This run uses the IHP SG13G2 PDK with a modified .lib file. The gates' delay, capacitance and power values were changed, so the results differ from those of the original IHP SG13G2. The other PDK files (.lef, .gds, wire RC) are unchanged.

### src/rtl/axil_led_regs.sv
// axil_led_regs: AXI4-Lite register block with ID, scratch, LED control and a free-running cycle counter.
module axil_led_regs #(
  parameter int          ADDR_WIDTH = 12,
  parameter logic [31:0] ID_VALUE   = 32'h5053_0001,
  parameter int          LED_WIDTH  = 4
) (
  input  logic                  zynq_clk,
  input  logic                  zynq_resetn,
  input  logic [ADDR_WIDTH-1:0] s_axi_awaddr,
  input  logic [2:0]            s_axi_awprot,
  input  logic                  s_axi_awvalid,
  output logic                  s_axi_awready,
  input  logic [31:0]           s_axi_wdata,
  input  logic [3:0]            s_axi_wstrb,
  input  logic                  s_axi_wvalid,
  output logic                  s_axi_wready,
  output logic [1:0]            s_axi_bresp,
  output logic                  s_axi_bvalid,
  input  logic                  s_axi_bready,
  input  logic [ADDR_WIDTH-1:0] s_axi_araddr,
  input  logic [2:0]            s_axi_arprot,
  input  logic                  s_axi_arvalid,
  output logic                  s_axi_arready,
  output logic [31:0]           s_axi_rdata,
  output logic [1:0]            s_axi_rresp,
  output logic                  s_axi_rvalid,
  input  logic                  s_axi_rready,
  output logic [LED_WIDTH-1:0]  led_out
);
  localparam logic [1:0] RESP_OK     = 2'b00;
  localparam logic [1:0] RESP_SLVERR = 2'b10;
  logic                  awready_q, awready_d, wready_q, wready_d;
  logic                  aw_got_q, aw_got_d, w_got_q, w_got_d;
  logic [ADDR_WIDTH-1:0] awaddr_q, awaddr_d;
  logic [31:0]           wdata_q, wdata_d;
  logic [3:0]            wstrb_q, wstrb_d;
  logic                  bvalid_q, bvalid_d;
  logic [1:0]            bresp_q, bresp_d;
  logic                  arready_q, arready_d, rvalid_q, rvalid_d;
  logic [31:0]           rdata_q, rdata_d;
  logic [1:0]            rresp_q, rresp_d;
  logic [31:0]           scratch_q, scratch_d;
  logic [LED_WIDTH-1:0]  led_q, led_d;
  logic [31:0]           cnt_q, cnt_d;
  logic                  aw_hs, w_hs, ar_hs, do_wr, wr_map, rd_map;
  logic [1:0]            wr_idx, rd_idx;
  logic [31:0]           mask, led_ext, rd_val;
  logic                  unused_ok;
  assign unused_ok = ^{s_axi_awprot, s_axi_arprot, awaddr_q[1:0], s_axi_araddr[1:0]};
  always_comb begin
    aw_hs     = s_axi_awvalid & awready_q;
    w_hs      = s_axi_wvalid & wready_q;
    ar_hs     = s_axi_arvalid & arready_q;
    do_wr     = aw_got_q & w_got_q & ~bvalid_q;
    wr_map    = (awaddr_q[ADDR_WIDTH-1:5] == '0) & ~awaddr_q[4];
    wr_idx    = awaddr_q[3:2];
    mask      = {{8{wstrb_q[3]}}, {8{wstrb_q[2]}}, {8{wstrb_q[1]}}, {8{wstrb_q[0]}}};
    led_ext   = 32'(led_q);
    bvalid_d  = do_wr | (bvalid_q & ~s_axi_bready);
    bresp_d   = do_wr ? (wr_map ? RESP_OK : RESP_SLVERR) : bresp_q;
    aw_got_d  = ~do_wr & (aw_got_q | aw_hs);
    w_got_d   = ~do_wr & (w_got_q | w_hs);
    awready_d = ~aw_got_d & ~bvalid_d;
    wready_d  = ~w_got_d & ~bvalid_d;
    awaddr_d  = aw_hs ? s_axi_awaddr : awaddr_q;
    wdata_d   = w_hs ? s_axi_wdata : wdata_q;
    wstrb_d   = w_hs ? s_axi_wstrb : wstrb_q;
    scratch_d = (do_wr & wr_map & (wr_idx == 2'd1)) ? ((wdata_q & mask) | (scratch_q & ~mask)) : scratch_q;
    led_d     = (do_wr & wr_map & (wr_idx == 2'd2)) ? LED_WIDTH'((wdata_q & mask) | (led_ext & ~mask)) : led_q;
    cnt_d     = (do_wr & wr_map & (wr_idx == 2'd3)) ? 32'd0 : cnt_q + 32'd1;
    rd_map    = (s_axi_araddr[ADDR_WIDTH-1:5] == '0) & ~s_axi_araddr[4];
    rd_idx    = s_axi_araddr[3:2];
    rd_val    = (rd_idx == 2'd0) ? ID_VALUE : (rd_idx == 2'd1) ? scratch_q : (rd_idx == 2'd2) ? led_ext : cnt_q;
    rvalid_d  = ar_hs | (rvalid_q & ~s_axi_rready);
    rdata_d   = ar_hs ? (rd_map ? rd_val : 32'd0) : rdata_q;
    rresp_d   = ar_hs ? (rd_map ? RESP_OK : RESP_SLVERR) : rresp_q;
    arready_d = ~rvalid_d;
  end
  always_ff @(posedge zynq_clk or negedge zynq_resetn) begin
    if (!zynq_resetn) begin
      awready_q <= 1'b0;
      wready_q  <= 1'b0;
      aw_got_q  <= 1'b0;
      w_got_q   <= 1'b0;
      awaddr_q  <= '0;
      wdata_q   <= '0;
      wstrb_q   <= '0;
      bvalid_q  <= 1'b0;
      bresp_q   <= RESP_OK;
      arready_q <= 1'b0;
      rvalid_q  <= 1'b0;
      rdata_q   <= '0;
      rresp_q   <= RESP_OK;
      scratch_q <= '0;
      led_q     <= '0;
      cnt_q     <= '0;
    end else begin
      awready_q <= awready_d;
      wready_q  <= wready_d;
      aw_got_q  <= aw_got_d;
      w_got_q   <= w_got_d;
      awaddr_q  <= awaddr_d;
      wdata_q   <= wdata_d;
      wstrb_q   <= wstrb_d;
      bvalid_q  <= bvalid_d;
      bresp_q   <= bresp_d;
      arready_q <= arready_d;
      rvalid_q  <= rvalid_d;
      rdata_q   <= rdata_d;
      rresp_q   <= rresp_d;
      scratch_q <= scratch_d;
      led_q     <= led_d;
      cnt_q     <= cnt_d;
    end
  end
  assign s_axi_awready = awready_q;
  assign s_axi_wready  = wready_q;
  assign s_axi_bvalid  = bvalid_q;
  assign s_axi_bresp   = bresp_q;
  assign s_axi_arready = arready_q;
  assign s_axi_rvalid  = rvalid_q;
  assign s_axi_rdata   = rdata_q;
  assign s_axi_rresp   = rresp_q;
  assign led_out       = led_q;
endmodule

### config.mk
export PLATFORM = ihp-sg13g2
export DESIGN_NAME = axil_led_regs
export DESIGN_NICKNAME = d
export VERILOG_FILES = /design/src/rtl/axil_led_regs.sv
export SDC_FILE = /design/constraint.sdc
export NUM_CORES = 1
export LEC_CHECK = 0
export BUFFER_PORTS_ARGS = -buffer_cell sg13g2_buf_2
export CELL_PAD_IN_SITES_DETAIL_PLACEMENT = 0
export CELL_PAD_IN_SITES_GLOBAL_PLACEMENT = 1
export CORE_UTILIZATION = 51
export CTS_BUF_LIST = sg13g2_buf_2 sg13g2_buf_4 sg13g2_buf_8
export DETAILED_ROUTE_END_ITERATION = 16
export LIB_FILES = /design/modified/sg13g2_stdcell_typ_1p20V_25C.lib
export PLACE_DENSITY_LB_ADDON = 0.08
export SKIP_CTS_REPAIR_TIMING = 1
export SYNTH_ARGS = -nofsm -noshare
export SYNTH_HDL_FRONTEND = slang
export SYNTH_SLANG_ARGS = --single-unit
### constraint.sdc
create_clock -name zynq_clk -period 2.17 [get_ports zynq_clk]
set_input_delay 0 -clock zynq_clk [delete_from_list [all_inputs] [get_ports zynq_clk]]
set_output_delay 0 -clock zynq_clk [all_outputs]
set_load 0.005 [all_outputs]
### ihp-sg13g2_excerpts/config.mk
# From ihp-sg13g2/config.mk (excerpt)
# The design's config.mk overrides what is set with ?=.
export DONT_USE_CELLS += \
sg13g2_lgcp_1 \
sg13g2_sighold \
sg13g2_slgcp_1 \
sg13g2_dfrbp_2
export MIN_ROUTING_LAYER    ?= Metal2
export MAX_ROUTING_LAYER    ?= Metal5
### ihp-sg13g2_excerpts/tech.lef
# From ihp-sg13g2/lef/sg13g2_tech.lef (excerpt)
LAYER Metal1
  TYPE ROUTING ;
  DIRECTION HORIZONTAL ;
  PITCH 0.42 ;
  WIDTH 0.16 ;
END Metal1
LAYER Metal2
  TYPE ROUTING ;
  DIRECTION VERTICAL ;
  PITCH 0.48 ;
  WIDTH 0.20 ;
END Metal2
LAYER Metal3
  TYPE ROUTING ;
  DIRECTION HORIZONTAL ;
  PITCH 0.42 ;
  WIDTH 0.20 ;
END Metal3
LAYER Metal4
  TYPE ROUTING ;
  DIRECTION VERTICAL ;
  PITCH 0.48 ;
  WIDTH 0.20 ;
END Metal4
LAYER Metal5
  TYPE ROUTING ;
  DIRECTION HORIZONTAL ;
  PITCH 0.42 ;
  WIDTH 0.20 ;
END Metal5
# From ihp-sg13g2/lef/sg13g2_stdcell.lef (excerpt)
SITE CoreSite
  CLASS CORE ;
  SIZE 0.48 BY 3.78 ;
END CoreSite
### ihp-sg13g2_excerpts/setRC.tcl
# From ihp-sg13g2/setRC.tcl (excerpt)
# Resistance in kohm and capacitance in pF, per um of wire. Final timing uses extracted values instead.
set_layer_rc -layer Metal2 -resistance 2.53519E-03 -capacitance 1.69121E-04
set_layer_rc -layer Metal3 -resistance 1.54329E-03 -capacitance 1.82832E-04
set_layer_rc -layer Metal4 -resistance 6.31424E-04 -capacitance 1.66454E-04
set_layer_rc -layer Metal5 -resistance 6.84051E-04 -capacitance 8.57431E-05
set_wire_rc -signal -resistance 2.07259E-03 -capacitance 1.73072E-04
set_wire_rc -clock -resistance 2.48603E-03 -capacitance 1.44812E-04
### ihp-sg13g2_excerpts/modified/cells.lib
/* modified .lib (not the original values) */
/* An excerpt, not the whole library; the values are the modified ones that the flow read. Cells:
   for some kinds of gate, the type with the most instances after synthesis of the first run. Some
   cells of the worst setup path after layout of the first run are included. Delay tables are given
   for some arcs of that path, cut to the rows and columns near its slews and loads. Further tables
   are examples, with their first few index points only. Other cells, attributes and tables are
   omitted. */
/* /design/modified/sg13g2_stdcell_typ_1p20V_25C.lib (modified) */
library (sg13g2_stdcell_typ_1p20V_25C) {
  delay_model : table_lookup;
  capacitive_load_unit (1,pf);
  leakage_power_unit : "1pW";
  time_unit : "1ns";
  voltage_unit : "1V";
  input_threshold_pct_fall : 50;
  input_threshold_pct_rise : 50;
  nom_voltage : 1.2;
  output_threshold_pct_fall : 50;
  output_threshold_pct_rise : 50;
  slew_lower_threshold_pct_fall : 20;
  slew_lower_threshold_pct_rise : 20;
  slew_upper_threshold_pct_fall : 80;
  slew_upper_threshold_pct_rise : 80;
  power_lut_template (POWER_7x7ds1) {
    variable_1 : input_transition_time;
    variable_2 : total_output_net_capacitance;
  }
  lu_table_template (TIMING_DELAY_7x7ds1) {
    variable_1 : input_net_transition;
    variable_2 : total_output_net_capacitance;
  }
  power_lut_template (passive_POWER_7x1ds1) {
    variable_1 : input_transition_time;
  }
  cell (sg13g2_a21oi_1) {
    area : 9.072;
    cell_leakage_power : 45.7908;
    pin (Y) {
      direction : "output";
      function : "!((A1*A2)+B1)";
      timing () {
        related_pin : "A2";
        timing_sense : negative_unate;
        timing_type : combinational;
        cell_rise (TIMING_DELAY_7x7ds1) {
          index_1 ("0.0186, 0.0966, 0.174");
          index_2 ("0.001, 0.0234, 0.039");
          values ( \
            "0.054396, 0.184586, 0.27403", \
            "0.0822933, 0.217441, 0.307024", \
            "0.0991346, 0.245001, 0.335447" \
          );
        }
      }
    }
    pin (A1) {
      direction : "input";
      capacitance : 0.00298378;
      rise_capacitance : 0.00295606;
      fall_capacitance : 0.0030115;
    }
    pin (A2) {
      direction : "input";
      capacitance : 0.003019;
      rise_capacitance : 0.00306486;
      fall_capacitance : 0.00297313;
    }
    pin (B1) {
      direction : "input";
      capacitance : 0.00284951;
      rise_capacitance : 0.00291931;
      fall_capacitance : 0.00277971;
    }
  }
  cell (sg13g2_and3_1) {
    area : 12.7008;
    cell_leakage_power : 111.463;
    pin (X) {
      direction : "output";
      function : "(A*B*C)";
      timing () {
        related_pin : "A";
        timing_sense : positive_unate;
        timing_type : combinational;
        cell_rise (TIMING_DELAY_7x7ds1) {
          index_1 ("0.0186, 0.0966");
          index_2 ("0.001, 0.0234");
          values ( \
            "0.0979914, 0.180404", \
            "0.132653, 0.215622" \
          );
        }
      }
    }
    pin (A) {
      direction : "input";
      capacitance : 0.00248501;
      rise_capacitance : 0.00247803;
      fall_capacitance : 0.00249197;
    }
    pin (B) {
      direction : "input";
      capacitance : 0.00246412;
      rise_capacitance : 0.0025054;
      fall_capacitance : 0.00242284;
    }
    pin (C) {
      direction : "input";
      capacitance : 0.00247203;
      rise_capacitance : 0.00252508;
      fall_capacitance : 0.00241898;
    }
  }
  cell (sg13g2_buf_1) {
    area : 7.2576;
    cell_leakage_power : 73.9124;
    pin (X) {
      direction : "output";
      function : "A";
      timing () {
        related_pin : "A";
        timing_sense : positive_unate;
        timing_type : combinational;
        cell_fall (TIMING_DELAY_7x7ds1) {
          index_1 ("0.0186, 0.0966, 0.174, 0.3294");
          index_2 ("0.001, 0.0234, 0.039, 0.0648");
          values ( \
            "0.0437396, 0.0895495, 0.118502, 0.166139", \
            "0.0709495, 0.117973, 0.146981, 0.194656", \
            "0.0874994, 0.135675, 0.164773, 0.212575", \
            "0.110162, 0.161509, 0.190528, 0.238383" \
          );
        }
      }
    }
    pin (A) {
      direction : "input";
      capacitance : 0.002535;
      rise_capacitance : 0.00256786;
      fall_capacitance : 0.00250214;
    }
  }
  cell (sg13g2_dfrbpq_1) {
    area : 48.9888;
    cell_leakage_power : 311.415;
    pin (Q) {
      direction : "output";
      function : "IQ";
      timing () {
        related_pin : "CLK";
        timing_sense : non_unate;
        timing_type : rising_edge;
        cell_rise (TIMING_DELAY_7x7ds1) {
          index_1 ("0.0186, 0.0966");
          index_2 ("0.001, 0.0234, 0.039, 0.0648");
          values ( \
            "0.151623, 0.214909, 0.256926, 0.32664", \
            "0.188067, 0.251911, 0.29404, 0.363407" \
          );
        }
      }
    }
    pin (CLK) {
      direction : "input";
      capacitance : 0.00265889;
      rise_capacitance : 0.00285058;
      fall_capacitance : 0.00243526;
      internal_power () {
        rise_power (passive_POWER_7x1ds1) {
          index_1 ("0.0186, 0.0966, 0.174");
          values ( \
            "0.00784323, 0.00756895, 0.0075877" \
          );
        }
      }
    }
    pin (D) {
      direction : "input";
      capacitance : 0.00136284;
      rise_capacitance : 0.00135315;
      fall_capacitance : 0.00137253;
    }
    pin (RESET_B) {
      direction : "input";
      capacitance : 0.00488319;
      rise_capacitance : 0.00489273;
      fall_capacitance : 0.00487524;
    }
    ff (IQ,IQN) {
      clear : "RESET_B'";
      clocked_on : "CLK";
      next_state : "D";
    }
  }
  cell (sg13g2_inv_1) {
    area : 5.4432;
    cell_leakage_power : 35.9118;
    pin (Y) {
      direction : "output";
      function : "!(A)";
      timing () {
        related_pin : "A";
        timing_sense : negative_unate;
        timing_type : combinational;
        cell_rise (TIMING_DELAY_7x7ds1) {
          index_1 ("0.0186, 0.0966");
          index_2 ("0.001, 0.0234");
          values ( \
            "0.0193308, 0.0798031", \
            "0.0374434, 0.119736" \
          );
        }
      }
    }
    pin (A) {
      direction : "input";
      capacitance : 0.00324022;
      rise_capacitance : 0.0032987;
      fall_capacitance : 0.00318175;
    }
  }
  cell (sg13g2_mux2_1) {
    area : 18.144;
    cell_leakage_power : 189.681;
    pin (X) {
      direction : "output";
      function : "(!S*A0)+(S*A1)";
      timing () {
        related_pin : "A0";
        timing_sense : positive_unate;
        timing_type : combinational;
        cell_rise (TIMING_DELAY_7x7ds1) {
          index_1 ("0.0186, 0.0966, 0.174");
          index_2 ("0.001, 0.0234, 0.039");
          values ( \
            "0.0676534, 0.128128, 0.16614", \
            "0.0980647, 0.158824, 0.196918", \
            "0.118759, 0.180283, 0.2185" \
          );
        }
      }
      internal_power () {
        related_pin : "S";
        rise_power (POWER_7x7ds1) {
          index_1 ("0.0186, 0.0966, 0.174");
          index_2 ("0.001, 0.0234, 0.039");
          values ( \
            "0.00753372, 0.00784962, 0.00787244", \
            "0.00745791, 0.00775779, 0.00780626", \
            "0.00743201, 0.00767313, 0.00772425" \
          );
        }
      }
    }
    pin (A0) {
      direction : "input";
      capacitance : 0.00305861;
      rise_capacitance : 0.00310531;
      fall_capacitance : 0.00301189;
    }
    pin (A1) {
      direction : "input";
      capacitance : 0.00317307;
      rise_capacitance : 0.00321959;
      fall_capacitance : 0.00312655;
    }
    pin (S) {
      direction : "input";
      capacitance : 0.00555534;
      rise_capacitance : 0.00560625;
      fall_capacitance : 0.00550443;
    }
  }
  cell (sg13g2_nand2_1) {
    area : 7.2576;
    cell_leakage_power : 49.5598;
    pin (Y) {
      direction : "output";
      function : "!(A*B)";
    }
    pin (A) {
      direction : "input";
      capacitance : 0.00352083;
      rise_capacitance : 0.00357172;
      fall_capacitance : 0.00346995;
    }
    pin (B) {
      direction : "input";
      capacitance : 0.00363331;
      rise_capacitance : 0.00377716;
      fall_capacitance : 0.00348944;
    }
  }
  cell (sg13g2_nand4_1) {
    area : 10.8864;
    pin (Y) {
      direction : "output";
      function : "!(A*B*C*D)";
      timing () {
        related_pin : "D";
        timing_sense : negative_unate;
        timing_type : combinational;
        cell_fall (TIMING_DELAY_7x7ds1) {
          index_1 ("0.0966, 0.174, 0.3294");
          index_2 ("0.001, 0.0234");
          values ( \
            "0.122937, 0.327683", \
            "0.142945, 0.354183", \
            "0.172314, 0.400037" \
          );
        }
      }
    }
    pin (A) {
      direction : "input";
      capacitance : 0.00350266;
      rise_capacitance : 0.00354101;
      fall_capacitance : 0.00346429;
    }
    pin (B) {
      direction : "input";
      capacitance : 0.00367261;
      rise_capacitance : 0.00379052;
      fall_capacitance : 0.0035547;
    }
    pin (C) {
      direction : "input";
      capacitance : 0.00369547;
      rise_capacitance : 0.00382887;
      fall_capacitance : 0.00356206;
    }
    pin (D) {
      direction : "input";
      capacitance : 0.00365919;
      rise_capacitance : 0.00380795;
      fall_capacitance : 0.00351045;
    }
  }
  cell (sg13g2_nor2b_1) {
    area : 9.072;
    cell_leakage_power : 91.1806;
    pin (Y) {
      direction : "output";
      function : "!(A+!B_N)";
      timing () {
        related_pin : "A";
        timing_sense : negative_unate;
        timing_type : combinational;
        cell_rise (TIMING_DELAY_7x7ds1) {
          index_1 ("0.0186, 0.0966, 0.174");
          index_2 ("0.001, 0.0234");
          values ( \
            "0.032143, 0.15296", \
            "0.0530112, 0.185058", \
            "0.0642608, 0.21549" \
          );
        }
      }
    }
    pin (A) {
      direction : "input";
      capacitance : 0.00301118;
      rise_capacitance : 0.0030873;
      fall_capacitance : 0.00293507;
    }
    pin (B_N) {
      direction : "input";
      capacitance : 0.00233391;
      rise_capacitance : 0.00236501;
      fall_capacitance : 0.00230281;
    }
  }
  cell (sg13g2_o21ai_1) {
    area : 9.072;
    cell_leakage_power : 62.0536;
    pin (Y) {
      direction : "output";
      function : "!((A1+A2)*B1)";
      timing () {
        related_pin : "A1";
        timing_sense : negative_unate;
        timing_type : combinational;
        cell_rise (TIMING_DELAY_7x7ds1) {
          index_1 ("0.0186, 0.0966");
          index_2 ("0.001, 0.0234");
          values ( \
            "0.0481259, 0.161011", \
            "0.0686508, 0.184343" \
          );
        }
      }
      internal_power () {
        related_pin : "B1";
        rise_power (POWER_7x7ds1) {
          index_1 ("0.0186, 0.0966");
          index_2 ("0.001, 0.0234, 0.039");
          values ( \
            "0.00176066, 0.00229458, 0.00228666", \
            "0.00160122, 0.0020492, 0.00208971" \
          );
        }
      }
    }
    pin (A1) {
      direction : "input";
      capacitance : 0.00438302;
      rise_capacitance : 0.00450343;
      fall_capacitance : 0.0042626;
    }
    pin (A2) {
      direction : "input";
      capacitance : 0.00434278;
      rise_capacitance : 0.0045858;
      fall_capacitance : 0.00409976;
    }
    pin (B1) {
      direction : "input";
      capacitance : 0.00417252;
      rise_capacitance : 0.00428951;
      fall_capacitance : 0.00405553;
    }
  }
  cell (sg13g2_or3_1) {
    area : 12.7008;
    cell_leakage_power : 71.9346;
    pin (X) {
      direction : "output";
      function : "(A+B+C)";
    }
    pin (A) {
      direction : "input";
      capacitance : 0.00230886;
      rise_capacitance : 0.00231828;
      fall_capacitance : 0.00229946;
    }
    pin (B) {
      direction : "input";
      capacitance : 0.00224959;
      rise_capacitance : 0.0022823;
      fall_capacitance : 0.00221688;
    }
    pin (C) {
      direction : "input";
      capacitance : 0.00213874;
      rise_capacitance : 0.00222446;
      fall_capacitance : 0.00205303;
    }
  }
  cell (sg13g2_or4_1) {
    area : 14.5152;
    pin (X) {
      direction : "output";
      function : "(A+B+C+D)";
      timing () {
        related_pin : "A";
        timing_sense : positive_unate;
        timing_type : combinational;
        cell_fall (TIMING_DELAY_7x7ds1) {
          index_1 ("0.0186, 0.0966, 0.174");
          index_2 ("0.0234, 0.039, 0.0648");
          values ( \
            "0.191304, 0.220048, 0.263639", \
            "0.209619, 0.238867, 0.2821", \
            "0.22328, 0.252281, 0.295949" \
          );
        }
      }
      timing () {
        related_pin : "B";
        timing_sense : positive_unate;
        timing_type : combinational;
        cell_fall (TIMING_DELAY_7x7ds1) {
          index_1 ("0.0186, 0.0966");
          index_2 ("0.001, 0.0234");
          values ( \
            "0.126927, 0.187781", \
            "0.145496, 0.206459" \
          );
        }
      }
    }
    pin (A) {
      direction : "input";
      capacitance : 0.00230319;
      rise_capacitance : 0.00231491;
      fall_capacitance : 0.00229147;
    }
    pin (B) {
      direction : "input";
      capacitance : 0.00222246;
      rise_capacitance : 0.0022537;
      fall_capacitance : 0.00219123;
    }
    pin (C) {
      direction : "input";
      capacitance : 0.00219331;
      rise_capacitance : 0.00223868;
      fall_capacitance : 0.00214794;
    }
    pin (D) {
      direction : "input";
      capacitance : 0.00212024;
      rise_capacitance : 0.00221305;
      fall_capacitance : 0.00202743;
    }
  }
  cell (sg13g2_tielo) {
    area : 7.2576;
    cell_leakage_power : 38.7582;
    pin (L_LO) {
      direction : "output";
      function : "0";
    }
  }
  cell (sg13g2_xnor2_1) {
    area : 14.5152;
    cell_leakage_power : 153.866;
    pin (Y) {
      direction : "output";
      function : "!(A^B)";
      timing () {
        related_pin : "A";
        timing_sense : non_unate;
        timing_type : combinational;
        cell_rise (TIMING_DELAY_7x7ds1) {
          index_1 ("0.0186, 0.0966");
          index_2 ("0.001, 0.0234, 0.039");
          values ( \
            "0.0364454, 0.124898, 0.185152", \
            "0.0548983, 0.146451, 0.206949" \
          );
        }
      }
    }
    pin (A) {
      direction : "input";
      capacitance : 0.00730833;
      rise_capacitance : 0.00735147;
      fall_capacitance : 0.00726518;
    }
    pin (B) {
      direction : "input";
      capacitance : 0.0066148;
      rise_capacitance : 0.00664249;
      fall_capacitance : 0.00658711;
    }
  }
}
The following results are with the modified .lib, not the original.
== The excerpt's cells in the synthesized netlist of the first run ==
{| class="wikitable"
|+ Cells by type
! library cell !! number !! area of all instances (um^2)
|-
| dfrbpq_1 || 155 || 7593.3
|-
| mux2_1 || 96 || 1741.8
|-
| buf_1 || 45 || 326.6
|-
| nand2_1 || 45 || 326.6
|-
| o21ai_1 || 40 || 362.9
|-
| a21oi_1 || 39 || 353.8
|-
| nor2b_1 || 26 || 235.9
|-
| inv_1 || 20 || 108.9
|-
| nand4_1 || 17 || 185.1
|-
| xnor2_1 || 10 || 145.2
|-
| or3_1 || 7 || 88.9
|-
| or4_1 || 5 || 72.6
|-
| and3_1 || 4 || 50.8
|-
| tielo || 1 || 7.3
|-
| types not in the excerpt (18) || 88 || 905.3
|-
| total || 598 || 12504.7
|}

== Slew, load and delay along the final worst setup path of the first run ==
Loads are pin plus wire capacitance. Wire resistance can move a delay away from a plain table lookup.

* Path kind: reg-to-reg
* Clock arrival at the launching flip-flop: 0.2498 ns

{| class="wikitable"
|+ Arc by arc
! library cell !! timing arc !! edges !! wire delay to the input (ns) !! input transition (ns) !! load capacitance (pF) !! cell delay (ns)
|-
| dfrbpq_1 || CLK -> Q || rise -> rise || 0.0000 || 0.0196 || 0.0375 || 0.2530
|-
| nand4_1 || D -> Y || rise -> fall || 0.0002 || 0.1523 || 0.0120 || 0.2405
|-
| buf_1 || A -> X || fall -> fall || 0.0002 || 0.1930 || 0.0344 || 0.1590
|-
| or4_1 || A -> X || fall -> fall || 0.0002 || 0.0940 || 0.0292 || 0.2195
|-
| buf_1 || A -> X || fall -> fall || 0.0002 || 0.0855 || 0.0458 || 0.1552
|-
| buf_1 || A -> X || fall -> fall || 0.0005 || 0.1215 || 0.0280 || 0.1320
|-
| or4_1 || B -> X || fall -> fall || 0.0002 || 0.0773 || 0.0056 || 0.1535
|-
| a21oi_1 || A2 -> Y || fall -> rise || 0.0001 || 0.0354 || 0.0035 || 0.0752
|}

* Data arrival time: 1.6395 ns
* Data required time: 2.2969 ns
* Setup slack: 0.6573 ns

The following results are with the modified .lib, not the original.
==> results of run 1 <==
-- placed cells by master, fill, tap and decap left out, types with 4 or more instances in the layout --
cell           instances
buf_2                111
dlygate4sd3_1         50
nor4_1                 9
mux2_1                96
inv_1                 20
or4_1                  5
a21oi_1               39
nor2_1                24
nand2_1               45
or3_1                  7
buf_8                 49
buf_1                 64
nand3_1               13
o21ai_1               40
xnor2_1               10
nor2b_1               26
xor2_1                 4
and2_1                 4
and3_1                 4
a221oi_1               7
dfrbpq_1             155
nand4_1               17
-- metrics by stage --
stage / cell area [µm²] / power, W
after CTS: 14730 / 0.006266
after global routing: 15550 / 0.006558
final: 15550 / 0.006273
after detailed placement: 13530 / 0.004208
after floorplan: 12510 / 0.003965
after global placement: 13530 / 0.004174
-- registers in the layout, summed over array words and instances (netlist names) --
name	flops
s_axi_wready	1
s_axi_bresp	1
s_axi_rdata	32
aw_got_q	1
cnt_q	32
wstrb_q	4
scratch_q	32
s_axi_rvalid	1
s_axi_bvalid	1
s_axi_rresp	1
led_out	4
wdata_q	32
s_axi_arready	1
s_axi_awready	1
w_got_q	1
awaddr_q	10
-- cell type report --
class	count	area share
Tie cell	2	0.0009337
Sequential cell	155	0.4884
Clock buffer	54	0.07726
Timing Repair Buffer	220	0.1443
Multi-Input combinational cell	369	0.2821
Inverter	20	0.007003
-- layer usage --
metal	global-route usage	part of all wire	up-vias
Metal1	-	-	2655
Metal4	0.0003656	0.010	0
Metal2	0.2019	0.55	2243
Metal5	0	0	-
Metal3	0.1343	0.44	40
-- logic make-up (layout without fill, tap and decap cells) --
| logic type | after synthesis | after routing | share of synthesized area |
|---|---|---|---|
| XOR/XNOR | 14 | 14 | 0.01625 |
| AND/OR/NAND/NOR | 169 | 169 | 0.1261 |
| flip-flops | 155 | 155 | 0.6072 |
| other | 1 | 2 | 0.0005804 |
| buffers and inverters | 73 | 294 | 0.04150 |
| multiplexers | 96 | 96 | 0.1393 |
| AO/OA/AOI/OAI | 90 | 90 | 0.06906 |
-- where the power goes --
group	total, W	switching, W	internal, W
clock network	0.00205	0.000881	0.00117
logic	0.000678	0.000288	0.000390
registers	0.00354	0.000252	0.00329
-- worst max path at each step --
stage | end | slack, ns
floorplan | led_out[0] | 1.03
global placement | led_out[3] | 0.70
detailed placement | cnt_q[1] | 0.64
CTS | cnt_q[1] | 0.63
global route | cnt_q[2] | 0.47
finish | cnt_q[21] | 0.66
-- cells in the mapped netlist --
library cell	number
nor4_1	9
nor2_1	24
nand3b_1	3
a21o_1	1
and2_1	4
nand4_1	17
a21oi_1	39
dfrbpq_1	155
or4_1	5
or4_2	1
xor2_1	4
nor4_2	1
tielo	1
buf_2	6
buf_1	45
nand3_1	13
xnor2_1	10
a221oi_1	7
o21ai_1	40
and4_1	3
nor3_1	2
or3_1	7
inv_1	20
nand2_1	45
mux2_1	96
nand2b_1	1
or2_1	3
nor3_2	1
nor2b_1	26
a22oi_1	3
buf_4	2
and3_1	4
-- critical path: stages (launching register included) --
cell	delay, ns
dfrbpq_1	0.25
nand4_1	0.24
buf_1	0.16
or4_1	0.22
buf_1	0.16
buf_1	0.13
or4_1	0.15
a21oi_1	0.08
==> results.toml, run 1 <==
[routing]
routed-wl-metal3_um = 9980
drtIter0Drc = 219
first_pass_iters = 4
metal4_wirelength_um = 237
wl_per_cell_um = 27.66
antenna_left = 0
drc = 0
vias = 4938
drt-vias-per-instance = 6.022
wl_metal2_um = 12460
routed_wl_um = 22680

[placement]
place.port_buffers = 105
gp_congestion = 0.5291
dp.cells = 716
hpwl_um = 16830
place_ws_ns = 0.6417

[final_layout]
area_growth_pct = 24.32
fin_util = 0.6430
antenna_cells = 0
drive_above_1_share = 0.1988
fillCellCount = 1142
seqCellArea_um2 = 7593
layout.nets = 890
fin_cells = 820
multi_input_area_um2 = 4385

[sta]
fin_crit_sh = 0.6971
setup_viol = 0
drv_fanout = 1
clock_skew_ns = 0.003772
worst_pin_slew_ns = 0.6962
hold_ws_ns = 0.04694
max_freq_mhz = 661.1
max-slew-margin-rel = 0.7224
fin_setup_tns_ns = 0
fin_ws_ns = 0.6573
fin_crit_ns = 1.513
drv_slew = 0
timing_hold_violations_final = 0
rsz0062_at_grt = "no"

[worst_setup_path]
worstSetupPathType = "flop to flop"
critPathArrivalTime_ns = 1.64
crit_path_max_fanout = 8
r2r-end = "cnt_q[21]"
reg2reg_depth = 7
cp-end-kind = "flop"
worst_ep_required_time_ns = 2.30
r2r-start = "cnt_q[0]"
r2r_slack_ns = 0.66
startpoint = "cnt_q[0]"
cp-start-kind = "flop"

[clock_tree]
insertion_delay_ns = 0.25
cts_tree = "built"
cts.sinks = 155
cts.path.max_buffers = 3
clk_pin_slew_ns = 0.02
cts_max_level = 5
numCtsBuffers = 49
clockRootBuffer = "buf_8"

[worst_hold_path]
hold_start = "s_axi_awvalid"
worstHoldPathCells = 3
min-delay-path-class = "input pin to flop"
min_to = "awaddr_q[7]"

[synthesis]
synth_area_um2 = 12500
ys_seq_elements = 155
yosysTopAreaCell = "dfrbpq_1"
synth.top_cell.area_share = 0.6072
ys_seq_area_frac = 0.6072
avgSynthCellArea_um2 = 20.91
syn_inst = 598
ys_warn_count = 1
yosysUniqueCellTypes = 32
synth_area_leaders = "dfrbpq_1, mux2_1, o21ai_1"

[power]
power.density_nw_per_um2 = 403.5
ir_worst_vdd_mv = 4.208
p_leak_nw = 435.8

[global_route]
grt_max_degree = 17
antenna_found_initial = 0
grt-ovfl-total = 0
grt_pass1_wl_um = 34490
grt_pass1_vias = 5112
grt.total_usage = 0.08244

[outcome]
violations = "max-fanout violations"
outcome = "finished, violations left"

[run]
maxCapViolCount = 0

[floorplanning]
tapCellCount = 0
initial_core_util = 0.5172
coreArea_um2 = 24180
die_x_um = 191.6
pin_count = 118
fp-row-count = 41
die_h_um = 191.6
die_area_um2 = 36700
No activity file was read; power rests on OpenSTA's default activity.
==> run 2: changes to the inputs <==
- CORE_UTILIZATION: 51 -> 47
- clock period: 2.17 -> 1.6 ns (I/O delays scaled with it)
The following results are with the modified .lib, not the original.
==> run 2 against run 1 <==
Net effect: clock skew grew 0.0038 ns; the flow still finishes with violations (max-fanout violations); die area grew 6.9%; largest power group unchanged; via count shrank 0.22%; maximum frequency grew 10%.
==> results.toml, run 2 (same netlist as run 1, synthesis figures left out) <==
[worst_setup_path]
worst_path_max_delay_cell = "nand4_1"
r2r_slack_ns = 0.23
crit_path_end = "cnt_q[21]"
critPathArrivalTime_ns = 1.51
cp_top_family = "simple AND/OR/NAND/NOR gates"
path_buf_inv = 2
crit_cells = 6
startpoint = "cnt_q[0]"
cp-end-kind = "flop"
cp-start-kind = "flop"
worst_ep_required_time_ns = 1.73
crit_path_max_fanout = 7
slowest_delay_ns = 0.29
path_cells = "nand4_1, or4_1, buf_1, buf_1, or4_1, a21oi_1"
r2r-end = "cnt_q[21]"
worstSetupPathType = "flop to flop"
reg2reg_depth = 6
r2r-start = "cnt_q[0]"

[final_layout]
drive_above_1_share = 0.2029
stdcell_area_um2 = 15600
layout_commonest_cell = "dfrbpq_1"
fin_cells = 828
fin_util = 0.6040
final_cell_mix = "dfrbpq_1, buf_2, mux2_1"
layout.nets = 898
antenna_cells = 0
area_growth_pct = 24.78

[power]
ir_worst_vdd_mv = 9.338
power.density_nw_per_um2 = 546.2
p_leak_nw = 498.2

[floorplanning]
coreArea_um2 = 25830
die_h_um = 198.1
fp-row-count = 42
initial_core_util = 0.4841
tapCellCount = 0
die_x_um = 198.1
die_area_um2 = 39250
pin_count = 118

[global_route]
grt.total_usage = 0.07915
grt_max_degree = 17
grt_pass1_wl_um = 35600
antenna_found_initial = 0
grt_pass1_vias = 5278
grt-ovfl-total = 0

[routing]
drtIter0Drc = 202
drc = 0
wl_per_cell_um = 27.76
antenna_left = 0
wl_metal2_um = 11860
vias = 4927
metal4_wirelength_um = 318
routed_wl_um = 22990
first_pass_iters = 4
drt-vias-per-instance = 5.950
routed-wl-metal3_um = 10800
top_layer = "Metal5"

[sta]
fin_crit_sh = 0.8591
clock_skew_ns = 0.007541
drv_slew = 0
fin_crit_ns = 1.375
drv_fanout = 1
fin_setup_tns_ns = 0
timing_hold_violations_final = 0
max_freq_mhz = 727.5
rsz0062_at_grt = "no"
max-slew-margin-rel = 0.8741
setup_viol = 0
worst_pin_slew_ns = 0.3158

[placement]
dp.cells = 725
placed_cell_area_um2 = 13600
hpwl_um = 17470
place.port_buffers = 105
gp_congestion = 0.5533

[clock_tree]
numCtsBuffers = 49
cts_max_level = 5
clk_pin_slew_ns = 0.02
cts.sinks = 155
clockRootBuffer = "buf_8"
cts_tree = "built"
cts.path.max_buffers = 3
insertion_delay_ns = 0.26

[outcome]
violations = "max-fanout violations"
outcome = "finished, violations left"

[worst_hold_path]
min-delay-path-class = "input pin to flop"

[run]
maxCapViolCount = 0
run 2: worst min-delay path by stage:
stage                        from      endpoint  slack (ns)  cells past startpoint
floorplan            s_axi_bready  s_axi_bvalid        0.07                      1
global placement     s_axi_bready  s_axi_bvalid        0.14                      2
detailed placement   s_axi_bready  s_axi_bvalid        0.13                      2
CTS                  s_axi_bready  s_axi_bvalid       -0.14                      2
global route        s_axi_awvalid   awaddr_q[7]        0.02                      3
finish              s_axi_awvalid   awaddr_q[7]        0.04                      3
run 2: power breakdown:
group          switching (W)  internal, W
clock                0.00120      0.00159
combinational       0.000393     0.000534
sequential          0.000350      0.00446
run 2: routing by layer:
metal / vias to the layer above / track usage
Metal1: 2662 / -
Metal4: 2 / 0
Metal5: - / 0
Metal2: 2210 / 0.1848
Metal3: 53 / 0.1363
run 2: cell type report:
type	instances	area [µm²]
Tie cell	2	14.52
Inverter	20	108.9
Clock buffer	54	1201
Sequential cell	155	7593
Fill cell	1297	10230
Timing Repair Buffer	228	2301
Multi-Input combinational cell	369	4385
run 2: metrics by stage:
step | hold WS, ns | setup slack (ns) | power [W]
6_report | 0.04398 | 0.2255 | 0.008524
5_1_grt | 0.02126 | 0.1402 | 0.008905
4_1_cts | -0.1438 | 0.2426 | 0.008524
3_5_place_dp | 0.1340 | 0.2518 | 0.005727
3_3_place_gp | 0.1367 | 0.2771 | 0.005687
2_1_floorplan | 0.07403 | 0.4588 | 0.005378
run 2: worst register-to-register path: cells and delay by family, from the launching register on:
| family | cells | stage delay, ns |
|---|---|---|
| AO/OA/AOI/OAI | 1 | 0.07 |
| flip-flops | 1 | 0.25 |
| buffers and inverters | 2 | 0.25 |
| AND/OR/NAND/NOR | 3 | 0.69 |
==> run 3: changes to the inputs <==
- CELL_PAD_IN_SITES_DETAIL_PLACEMENT: 0 -> 2
- CELL_PAD_IN_SITES_GLOBAL_PLACEMENT: 1 -> 2
- CORE_UTILIZATION: 47 -> 40
The following results are with the modified .lib, not the original.
==> run 3 against run 2 <==
Net effect: the run still ends with max-fanout violations unresolved; worst setup slack better by 0.0055 ns; wire length is 21% higher; die area grew 14%; sequential cell count unchanged; clock-buffer cell count stayed put; sequential share of layout area about the same; final area barely moved; highest routed layer is now Metal4; critical path type unchanged; non-clock buffer count unchanged; total power grew 1.3%; clock skew decreased by 0.0027 ns.
==> results.toml, run 3 (same netlist as run 1, synthesis figures left out) <==
[outcome]
outcome = "finished, violations left"
violations = "max-fanout violations"

[clock_tree]
insertion_delay_ns = 0.26
cts.sinks = 155
cts_max_level = 5
clockRootBuffer = "buf_8"
cts_tree = "built"
numCtsBuffers = 49
cts.path.max_buffers = 3
clk_pin_slew_ns = 0.02

[floorplanning]
fp-row-count = 46
tapCellCount = 0
pin_count = 118
initial_core_util = 0.4082
die_x_um = 211.8
coreArea_um2 = 30630
die_area_um2 = 44860
die_h_um = 211.8

[worst_setup_path]
slowest_delay_ns = 0.30
path_buf_inv = 2
cp_top_family = "simple AND/OR/NAND/NOR gates"
startpoint = "cnt_q[0]"
worst_ep_required_time_ns = 1.73
path_cells = "nand4_1, or4_1, buf_1, buf_1, or3_1, a21oi_1"
r2r_slack_ns = 0.23
r2r-start = "cnt_q[0]"
cp-end-kind = "flop"
critPathArrivalTime_ns = 1.49
worstSetupPathType = "flop to flop"
crit_path_frequent_cell = "buf_1"
reg2reg_depth = 6
cp-start-kind = "flop"
crit_path_max_fanout = 7
worst_path_max_delay_cell = "nand4_1"
r2r-end = "cnt_q[25]"

[sta]
rsz0062_at_grt = "no"
max-slew-margin-rel = 0.8791
worst_pin_slew_ns = 0.3031
clock_skew_ns = 0.004877
drv_slew = 0
setup_viol = 0
max_freq_mhz = 730.4
fin_crit_sh = 0.8557
drv_fanout = 1
fin_setup_tns_ns = 0
fin_crit_ns = 1.369
timing_hold_violations_final = 0

[placement]
hpwl_um = 20670
gp_congestion = 0.5412
place.port_buffers = 105

[worst_hold_path]
min_to = "s_axi_arready"
worstHoldPathCells = 4
hold_start = "s_axi_arvalid"
min-delay-path-class = "input pin to flop"

[final_layout]
antenna_cells = 0
layout.nets = 898
layout_commonest_cell = "dfrbpq_1"
area_growth_pct = 24.87
fillCellCount = 1785
final_cell_mix = "dfrbpq_1, buf_2, mux2_1"
drive_above_1_share = 0.2029

[routing]
routed-wl-metal3_um = 11730
wl_metal2_um = 15890
antenna_left = 0
drtIter0Drc = 224
vias = 5087
routed_wl_um = 27850
drc = 0
metal4_wirelength_um = 235
drt-vias-per-instance = 6.144
first_pass_iters = 4
wl_per_cell_um = 33.64

[global_route]
grt-ovfl-total = 0
grt.total_usage = 0.08100
grt_max_degree = 17
antenna_found_initial = 0
grt_pass1_vias = 5646
grt_pass1_wl_um = 41290

[run]
maxCapViolCount = 0

[power]
power.density_nw_per_um2 = 553.2
power_w = 0.008638
p_leak_nw = 689.2
ir_worst_vdd_mv = 9.963
## run 3: how the worst max path moves through the flow
stage	endpoint	slack, ns	cells after the start
after floorplan	led_out[0]	0.46	5
final	cnt_q[25]	0.23	6
after global placement	cnt_q[26]	0.28	5
after CTS	cnt_q[25]	0.22	6
after global routing	cnt_q[25]	0.12	5
after detailed placement	cnt_q[25]	0.23	6
## run 3: per-stage QoR
stage	instances	util	hold slack (ns)	worst slack, ns	instance area (µm²)
after global routing	828	0.5098	0.05602	0.1168	15610
after CTS	779	0.4837	-0.1320	0.2250	14810
after detailed placement	725	0.4444	0.1432	0.2331	13610
after global placement	725	0.4444	0.1356	0.2764	13610
after floorplan	599	-	0.07403	0.4588	12510
final	828	0.5098	0.06129	0.2310	15610
## run 3: layout make-up
cell class                 count  area (µm²)  area share
inverter                      20       108.9    0.006972
clock buffer                  54        1201     0.07692
sequential                   155        7593      0.4863
tie                            2       14.52   0.0009296
timing repair buffer         228        2312      0.1480
multi-input combinational    369        4385      0.2809
## run 3: tightest hold or removal path: stages
cell,delay (ns)
buf_2,0.05
nand2_1,0.10
o21ai_1,0.07
inv_1,0.04
## run 3: per-layer routing
layer,vias to the layer above,global-route usage,share of wire
Metal5,-,0,0
Metal4,0,0,0.0084
Metal3,29,0.1289,0.42
Metal2,2394,0.2028,0.57
Metal1,2664,-,-
## run 3: power breakdown
group	internal [W]	switching (W)	total (W)
Combinational	0.000538	0.000435	0.000973
Clock	0.00159	0.00123	0.00282
Sequential	0.00446	0.000382	0.00485
Total	0.00659	0.00205	0.00864
